### config.mk
export PLATFORM = asap7
export DESIGN_NAME = sensor_packet_scheduler
export DESIGN_NICKNAME = d
export VERILOG_FILES = /design/src/rtl/sensor_packet_scheduler.sv
export SDC_FILE = /design/constraint.sdc
export NUM_CORES = 1
export LEC_CHECK = 0
export BUFFER_PORTS_ARGS = -buffer_cell BUFx3_ASAP7_75t_R
export CAP_MARGIN = 20
export CORE_MARGIN = 1.2
export CORE_UTILIZATION = 51
export CORNER = TC
export CTS_BUF_LIST = BUFx16f_ASAP7_75t_R
export CTS_CLUSTER_SIZE = 40
export DETAILED_ROUTE_END_ITERATION = 12
export PLACE_DENSITY_LB_ADDON = 0.1
export SLEW_MARGIN = 15
export SYNTH_ARGS = -nofsm -noshare
export SYNTH_HDL_FRONTEND = slang
export SYNTH_SLANG_ARGS = --single-unit
### constraint.sdc
# times in ps, capacitances in fF
create_clock -name clk -period 420 [get_ports clk]
set_input_delay 84 -clock clk [delete_from_list [all_inputs] [get_ports clk]]
set_output_delay 84 -clock clk [all_outputs]
set_load 1 [all_outputs]
### src/rtl/sensor_packet_scheduler.sv
// Round-robin arbiter that grants one sensor source at a time and frames its
// 24-byte sample into a 32-byte packet offered to the SPI slave.
module sensor_packet_scheduler #(
   parameter int         N_SRC         = 2,
   parameter int         PAYLOAD_BYTES = 24,
   parameter int         STALL_CYCLES  = 1000000,
   parameter logic [7:0] SYNC_BYTE     = 8'hA5
) (
   input  logic                            clk,
   input  logic                            rst_n,
   input  logic                            enable,
   input  logic [N_SRC-1:0]                src_valid,
   output logic [N_SRC-1:0]                src_ready,
   input  logic [N_SRC*PAYLOAD_BYTES*8-1:0] src_payload,
   output logic [7:0]                      data_bytes [0:31],
   output logic                            data_ready,
   input  logic                            data_ack,
   output logic [7:0]                      seq_num,
   output logic                            busy,
   output logic                            stall,
   output logic [7:0]                      stall_count
);

   localparam int PW = PAYLOAD_BYTES * 8;
   localparam int CW = $clog2(STALL_CYCLES + 1);
   localparam logic [CW-1:0] STALL_LAST = CW'(STALL_CYCLES - 1);
   localparam logic [CW-1:0] STALL_MAX  = CW'(STALL_CYCLES);

   localparam logic [1:0] ST_IDLE  = 2'd0;
   localparam logic [1:0] ST_GRANT = 2'd1;
   localparam logic [1:0] ST_BUILD = 2'd2;
   localparam logic [1:0] ST_OFFER = 2'd3;

   logic [1:0]    state;
   logic [1:0]    gnt_id;
   logic [1:0]    rr_ptr;
   logic [255:0]  pkt_vec;
   logic          last_stall;
   logic [CW-1:0] wait_cnt;

   logic          found;
   logic [1:0]    pick;
   logic [2:0]    cand;
   logic [2:0]    rr_next;
   logic [PW-1:0] payload_sel;
   logic [7:0]    csum;

   // First valid source at or after rr_ptr, wrapping modulo N_SRC.
   always_comb begin
      found = 1'b0;
      pick  = 2'd0;
      cand  = 3'd0;
      for (int i = 0; i < N_SRC; i++) begin
         cand = {1'b0, rr_ptr} + 3'(i);
         if (cand >= 3'(N_SRC)) begin
            cand = cand - 3'(N_SRC);
         end
         for (int k = 0; k < N_SRC; k++) begin
            if (!found && cand == 3'(k) && src_valid[k]) begin
               found = 1'b1;
               pick  = cand[1:0];
            end
         end
      end
   end

   always_comb begin
      src_ready   = '0;
      payload_sel = '0;
      for (int k = 0; k < N_SRC; k++) begin
         if (gnt_id == 2'(k)) begin
            src_ready[k] = (state == ST_GRANT);
            payload_sel  = src_payload[k*PW +: PW];
         end
      end
   end

   // Checksum covers the header about to be written plus the captured payload.
   always_comb begin
      csum = SYNC_BYTE ^ {6'b0, gnt_id} ^ seq_num ^ {7'b0, last_stall};
      for (int j = 0; j < PAYLOAD_BYTES; j++) begin
         csum = csum ^ pkt_vec[32 + 8*j +: 8];
      end
   end

   assign rr_next = {1'b0, gnt_id} + 3'd1;
   assign busy    = (state != ST_IDLE);

   for (genvar g = 0; g < 32; g++) begin : g_bytes
      assign data_bytes[g] = pkt_vec[255 - 8*g -: 8];
   end

   // Byte 3 reports whether the previous packet stalled, so the flag is kept
   // in last_stall when the ack clears stall.
   always_ff @(posedge clk) begin
      if (!rst_n) begin
         state       <= ST_IDLE;
         gnt_id      <= 2'd0;
         rr_ptr      <= 2'd0;
         pkt_vec     <= '0;
         data_ready  <= 1'b0;
         seq_num     <= 8'd0;
         stall       <= 1'b0;
         stall_count <= 8'd0;
         last_stall  <= 1'b0;
         wait_cnt    <= '0;
      end else begin
         case (state)
            ST_IDLE: begin
               if (enable && found) begin
                  gnt_id <= pick;
                  state  <= ST_GRANT;
               end
            end
            ST_GRANT: begin
               pkt_vec[32 +: PW] <= payload_sel;
               rr_ptr            <= (rr_next == 3'(N_SRC)) ? 2'd0 : rr_next[1:0];
               state             <= ST_BUILD;
            end
            ST_BUILD: begin
               pkt_vec[255:224] <= {SYNC_BYTE, 6'b0, gnt_id, seq_num, 7'b0, last_stall};
               pkt_vec[31:0]    <= {24'h0, csum};
               data_ready       <= 1'b1;
               wait_cnt         <= '0;
               state            <= ST_OFFER;
            end
            ST_OFFER: begin
               if (data_ack) begin
                  data_ready <= 1'b0;
                  stall      <= 1'b0;
                  last_stall <= stall;
                  wait_cnt   <= '0;
                  seq_num    <= seq_num + 8'd1;
                  state      <= ST_IDLE;
               end else begin
                  if (wait_cnt != STALL_MAX) begin
                     wait_cnt <= wait_cnt + 1'b1;
                  end
                  if (wait_cnt == STALL_LAST && !stall) begin
                     stall <= 1'b1;
                     if (stall_count != 8'hFF) begin
                        stall_count <= stall_count + 8'd1;
                     end
                  end
               end
            end
            default: state <= ST_IDLE;
         endcase
      end
   end

endmodule
==> results.md, run 1 <==
- Area leader, netlist: DFFHQNx1
- Post-route ant nets: 0
- Vias/cell: 7.26
- Leading cell type in the layout, fill and taps excluded: BUFx3
- Yosys warns: 1
- Hold Path End: wait_cnt[1]$_SDFFE_PN0P_
- Actual slew at the worst max-slew pin: 270 ps
- Vias in the first global route: 17300
- Wire per inst: roughly 2.7 µm
- Reg-to-Reg Start: state[1]$_SDFFE_PN0P_
- Area Overhead vs Synth: 25.5%
- Largest net degree at the start of global routing: 204
- Synthesized area per cell: 0.120 µm²
- Crit Path Class: flip-flop to flip-flop
- Number of placement rows: 76
- Peak Freq: around 2.6 GHz
- Root buffer cell: BUFx16f
- CP bufs+invs: 2
- Clk_skew: about 7.3 ps
- RR Endpoint: data_bytes[183]$_SDFFE_PN0P_
- Hold crit path type: input pin to flip-flop
- Worst rel slew slack: roughly 16%
- Critical path depth: 4
- Pwr Density: ~8800 nW/µm²
- Req. time, crit path: 480 ps
- Slowest CP cell: DFFHQNx3
- Seq/Total Area, Yosys: 33.8%
- Commonest non-fill, non-tap cells in the layout: BUFx3, AO21x1, DFFHQNx1
- Routability cong.: 0.593
- Combinational cell fraction of total power: 41.4%
- Final setup viols: 0
- I/O pin count: 667
- Combinational family with the most area after synthesis: compound AO/OA/AOI/OAI gates
- Setup WS pre-CTS: 60.8 ps
- Startpoint Class: flip-flop
- Hold_buf cts: 0
- Detailed-route via count: 18200
- Post-synthesis adder-cell area fraction: 0%
- Number of diodes: 0
- Clock power share: 22.8%
- Postcts setup bufs: 0
- Top Family by Delay on Critical Path: buffers and inverters
- Fraction of layout cells with a size suffix above 1: between 50% and 60%
- Tcrit/Tclk final: 90.9%
- Post-DP HPWL: 5280 µm
- Initial Util: about half
- Post-Syn Area: roughly 220 µm²
- Placed cell area: 270 µm²
- Max cap viols: 0
- Critical path peak fanout: between 100 and 150
- Final nets: 2732
- Hold Vio Cnt, Final: 0
- H-tree levels: 1
- CTS sink count: 255
- FF+latch count, synth: 255
- XOR/XNOR share of the synthesized area: 14.5%
- Compound-Gate Fraction of Synth Area: 27.7%
- Max incr delay on CP: 76 ps
- CTS Buf Count: 16
- Int Pwr: ~1700 µW
- Share of the synthesized area in the top cell type: 33.8%
- Die Ht: 23.2 µm
- Drt pass-1 iters: 4
- R2R cell count: 4
- Maximum vdd drop: 4.67 mV
- Status: complete, no violations
- Final setup margin: 38.4 ps
- Count of final max-slew check failures: 0
- Synth unique cells: 22
- Largest cells by area after synthesis: DFFHQNx1, AO21x1, XNOR2x2
- Die area: 537 µm²
- Total global routing track utilization: 14.2%
- Clock latency on the worst-skew pair: 71 ps
- Die Span X: 23.2 µm
- Residual DRC: 0
- Psw: 673 µW
- CP Launch Point: state[1]$_SDFFE_PN0P_
- CTS tree: built
- CP cell instances: BUFx10 > BUFx24 > AO21x1 > OA211x2
- Crit path DAT: approximately 440 ps
- I/O Buffers: 624
- CP Capture Type: flip-flop
- CTS max path bufs: 3
- Sw Share: 27.8%
- Final WL: 6680 µm
- Final Instance Area: 276 µm²
- R2R setup slack: 38 ps
- Post-CTS sizing: 0
- Iteration-0 DRC Markers: 563
- Core Region: 424 µm²
- RSZ-0062 raised after global routing: false
- Total negative slack: 0 ps
- Worst Hold Depth: 3
- Final min period: 382 ps
- GRT Residual Overflow: 0
- HP Start: data_ack
- Sequential share of power: between 30% and 40%
- First-pass GRT wire length: 9600 µm
- Clock transition at path regs: about 17 ps
- Synthesized instance count: 1829
- LEAKAGE: 0.272 µW
- Simple-Gate Fraction of Synth Area: 13.1%
-- worst register-to-register path, stage delays in order, from the launching register on --
cell      delay [ps]
DFFHQNx3          76
BUFx10            47
BUFx24           101
AO21x1           110
OA211x2           36
-- cell type report --
cell class / instances / area [µm²]
Clock buffer: 17 / 5.45
Clock inverter: 9 / 0.627
Fill cell: 2392 / 148
Inverter: 244 / 10.8
Multi-Input combinational cell: 1145 / 122
Sequential cell: 255 / 74.4
Tap cell: 152 / 4.43
Tie cell: 42 / 1.84
Timing Repair Buffer: 638 / 57.0
-- logic make-up (layout without fill, tap and decap cells) --
group                  Yosys count  in the layout
AND/OR/NAND/NOR                325            325
flip-flops                     255            255
AO/OA/AOI/OAI                  621            621
other                            1             42
buffers and inverters          428            908
XOR/XNOR                       199            199
-- synthesized netlist by cell type (all sizes together) --
| library cell | instances |
|---|---|
| OA211 | 205 |
| BUF | 184 |
| AND2 | 200 |
| AND3 | 38 |
| AOI21 | 4 |
| OR2 | 11 |
| OR4 | 14 |
| TIELO | 1 |
| INV | 244 |
| NAND2 | 31 |
| XNOR2 | 177 |
| NOR2 | 1 |
| OR3 | 21 |
| XOR2 | 22 |
| AND4 | 3 |
| AOI211 | 1 |
| AO21 | 391 |
| OA21 | 14 |
| OR5 | 6 |
| DFFHQN | 255 |
| OAI21 | 6 |
-- worst max path at each step --
stage                                   endpoint
finish              data_bytes[183]$_SDFFE_PN0P_
CTS                                 src_ready[1]
global route                        src_ready[0]
global placement    data_bytes[151]$_SDFFE_PN0P_
floorplan            stall_count[7]$_SDFFE_PN0P_
detailed placement  data_bytes[157]$_SDFFE_PN0P_
-- sequential cells by signal (all words and copies together), names as in the netlist --
signal / cells
gnt_id: 1
wait_cnt: 20
data_bytes: 211
stall: 1
stall_count: 8
last_stall: 1
seq_num: 8
data_ready: 1
state: 2
rr_ptr: 2
-- per-stage QoR --
step / power, µW / std cells / util [%] / hold WS, ps
global route: 2480 / 2502 / 65.1 / 44.5
global placement: 1880 / 2475 / 63.5 / 57.7
floorplan: 1630 / 1870 / - / 54.6
detailed placement: 1890 / 2475 / 63.5 / 57.8
finish: 2420 / 2502 / 65.1 / 46.5
CTS: 2420 / 2501 / 65.0 / 42.0
-- per-layer routing --
metal	GRT usage, %	routed length [µm]	part of all wire [%]	vias to the layer above
M7	0	0	0	-
M6	0	7	0.10	0
M5	6.04	541	8.1	2
M4	7.37	871	13	416
M3	27.0	2980	45	1337
M2	29.4	2280	34	9433
M1	-	-	-	6986
-- power by group through the flow --
stage	clock network (µW)	logic [µW]	registers, µW
detailed placement	0	998	890
CTS	551	1000	867
global placement	0	994	889
global route	572	1040	869
finish	552	1000	866
floorplan	0	752	881
No activity file was read; power rests on OpenSTA's default activity.
==> run 2, diff against run 1 <==
--- a/config.mk
+++ b/config.mk
@@ -5,9 +5,10 @@
 export SDC_FILE = /design/constraint.sdc
 export NUM_CORES = 1
 export LEC_CHECK = 0
+export ABC_AREA = 1
 export BUFFER_PORTS_ARGS = -buffer_cell BUFx3_ASAP7_75t_R
 export CAP_MARGIN = 20
-export CORE_MARGIN = 1.2
+export CORE_MARGIN = 2
 export CORE_UTILIZATION = 51
 export CORNER = TC
 export CTS_BUF_LIST = BUFx16f_ASAP7_75t_R
==> run 2 against run 1 <==
Sequential power decreased by 3.5%. Non-clock buffer count increased by 4. Final cell count decreased by 3.4%. Synthesized cell count decreased by 7.3%. Critical path depth unchanged. Routed wire length increased by 13%. Power decreased by 12%. Count of clock-buffer cells in the layout increased by 2. Combinational power decreased by 30%. Clock skew decreased by 0.51 ps. Clock power increased by 8.5%. Core utilization increased by 1.2 points. Critical endpoint is now src_ready[0].
==> results.md, run 2 <==
- Non-Filler Instances: 2417
- Maximum vdd drop: 4.37 mV
- Fraction of layout cells with a size suffix above 1: roughly half
- Synthesized area per cell: 0.127 µm²
- Post-CTS sizing: 0
- FILL cells: 2279
- CTS Buf Count: 16
- Area Overhead vs Synth: 27.8%
- Final nets: 2647
- CTS sink count: between 200 and 300
- Clk_skew: 6.77 ps
- Core Region: 414 µm²
- Dpl cells: 2388
- Pwr Density: roughly 8000 nW/µm²
- Synth unique cells: 34
- First-pass GRT wire length: 10500 µm
- CP Capture Type: output pin
- Root buffer cell: BUFx16f
- Post-synthesis adder-cell area fraction: 0%
- Number of placement rows: 75
- Hold crit path type: input pin to flip-flop
- Combinational family with the most area after synthesis: compound AO/OA/AOI/OAI gates
- H-tree levels: 1
- Share of the synthesized area in the top cell type: between 30% and 40%
- Clock transition at path regs: approximately 18 ps
- Die area: 602 µm²
- Final setup margin: 9.38 ps
- Initial Util: 51.9%
- Yosys warns: 1
- Detailed-route via count: 17300
- Startpoint Class: flip-flop
- Leading cell type in the layout, fill and taps excluded: BUFx3
- Most used flip-flop cell after synthesis: DFFHQNx1
- Req. time, crit path: between 300 and 400 ps
- CTS max path bufs: 3
- R2R cell count: 6
- Top Family by Delay on Critical Path: buffers and inverters
- CP bufs+invs: 3
- Wire per inst: 3.13 µm
- Tcrit/Tclk final: 97.8%
- Worst rel slew slack: between 20% and 30%
- CP cell instances: INVx1 > AND3x1 > BUFx10 > BUFx3
- Post-Syn Area: 215 µm²
- Status: complete, no violations
- Final min period: 411 ps
- Hold_buf cts: 0
- Top post-synthesis cells by count: INVx1, DFFHQNx1, XOR2x2, AND2x2, AO22x1
- Max incr delay on CP: 82 ps
- FF+latch count, synth: around 260
- Critical path peak fanout: 99
- Area leader, netlist: DFFHQNx1
- Slowest CP cell: DFFHQNx1
- Count leader, synth: INVx1
- Compound-Gate Fraction of Synth Area: 23.6%
- GRT Residual Overflow: 0
- Critical path depth: 4
- Max cap viols: 0
- Iteration-0 DRC Markers: 383
- Post-route ant nets: 0
- Seq/Total Area, Yosys: between 30% and 40%
- Setup WS pre-CTS: 59.9 ps
- Power Total: 2140 µW
- Max FFs per register: 211
- Vias/cell: 7.15
- Clock latency on the worst-skew pair: 71 ps
- Commonest non-fill, non-tap cells in the layout: BUFx3, INVx1, DFFHQNx1
- Routability cong.: 0.615
- Count of final max-slew check failures: 0
- Vias in the first global route: 16100
- Die Ht: 24.5 µm
- Postcts setup bufs: 0
- Hold Vio Cnt, Final: 0
- Largest cells by area after synthesis: DFFHQNx1, XOR2x2, AO22x1
- CTS tree: built
- Simple-Gate Fraction of Synth Area: 16.6%
- Number of diodes: 0
- Synthesized instance count: 1695
- Die Span X: 24.5 µm
- Largest net degree at the start of global routing: 104
- Drt pass-1 iters: 4
- Total negative slack: 0 ps
- Worst Hold Depth: 2
- XOR/XNOR share of the synthesized area: 14.8%
- Peak Freq: 2.44 GHz
- Total global routing track utilization: between 10 and 15%
- Residual DRC: 0
- Actual slew at the worst max-slew pin: 243 ps
- Post-DP HPWL: 6330 µm
- Asr flop ratio synth: 0%
- Final setup viols: 0
- RSZ-0062 raised after global routing: false
- Crit path DAT: 327 ps
- I/O Buffers: 624
- LEAKAGE: 0.279 µW
- Final WL: ~7600 µm
- Crit Path Class: flip-flop to output pin
- I/O pin count: 667
run 2: final cells by class:
type	instances	area (µm²)	share of cell area, %
multi-input combinational	1022	118	43.0
timing repair buffer	642	56.9	20.7
clock buffer	19	6.09	2.22
clock inverter	9	0.948	0.345
sequential	255	74.4	27.1
tap	150	4.37	1.59
inverter	278	12.2	4.45
tie	42	1.84	0.668
run 2: through the flow:
| step | utilization, % | hold slack (ps) | instance area (µm²) |
|---|---|---|---|
| floorplan | - | 51.4 | 217 |
| global placement | 64.6 | 53.0 | 268 |
| detailed placement | 64.6 | 53.3 | 268 |
| CTS | 66.3 | 28.4 | 275 |
| global route | 66.3 | 27.9 | 275 |
| finish | 66.3 | 31.2 | 275 |
run 2: cells by family (layout without fill, tap and decap cells):
group	after synthesis	in the layout
compound gates	432	432
buf+inv	417	948
simple gates	392	392
flops	255	255
xor+xnor	198	198
other cells	1	42
run 2: power by group:
group          leakage, µW  internal, µW  switching, µW
combinational        0.212           430            275
sequential          0.0565           793           42.2
clock               0.0106           322            276
run 2: worst reg2reg max path: cells and delay by family, from the launching register on:
kind,cells,stage delay [ps]
AO/OA/AOI/OAI,2,164
flip-flops,1,84
buffers and inverters,2,60
AND/OR/NAND/NOR,2,49
run 2: final timing paths:
check / from / end / slack (ps)
worst min-delay path: src_payload[188] / data_bytes[220]$_SDFFE_PN0P_ / 31
worst max register to register: state[0]$_SDFFE_PN0P_ / data_bytes[205]$_SDFFE_PN0P_ / 55
worst max-delay path: state[0]$_SDFFE_PN0P_ / src_ready[0] / 9
worst min register to register: stall_count[3]$_SDFFE_PN0P_ / stall_count[3]$_SDFFE_PN0P_ / 53
run 2: per-layer routing:
layer  routed length, µm  vias to the layer above  GRT usage (%)
M1                     -                     6563              -
M2                  2360                     8877           26.7
M3                  3060                     1361           24.7
M4                  1260                      465           10.6
M5                   872                        6           9.64
M6                     8                        0          0.140
M7                     0                        -              0
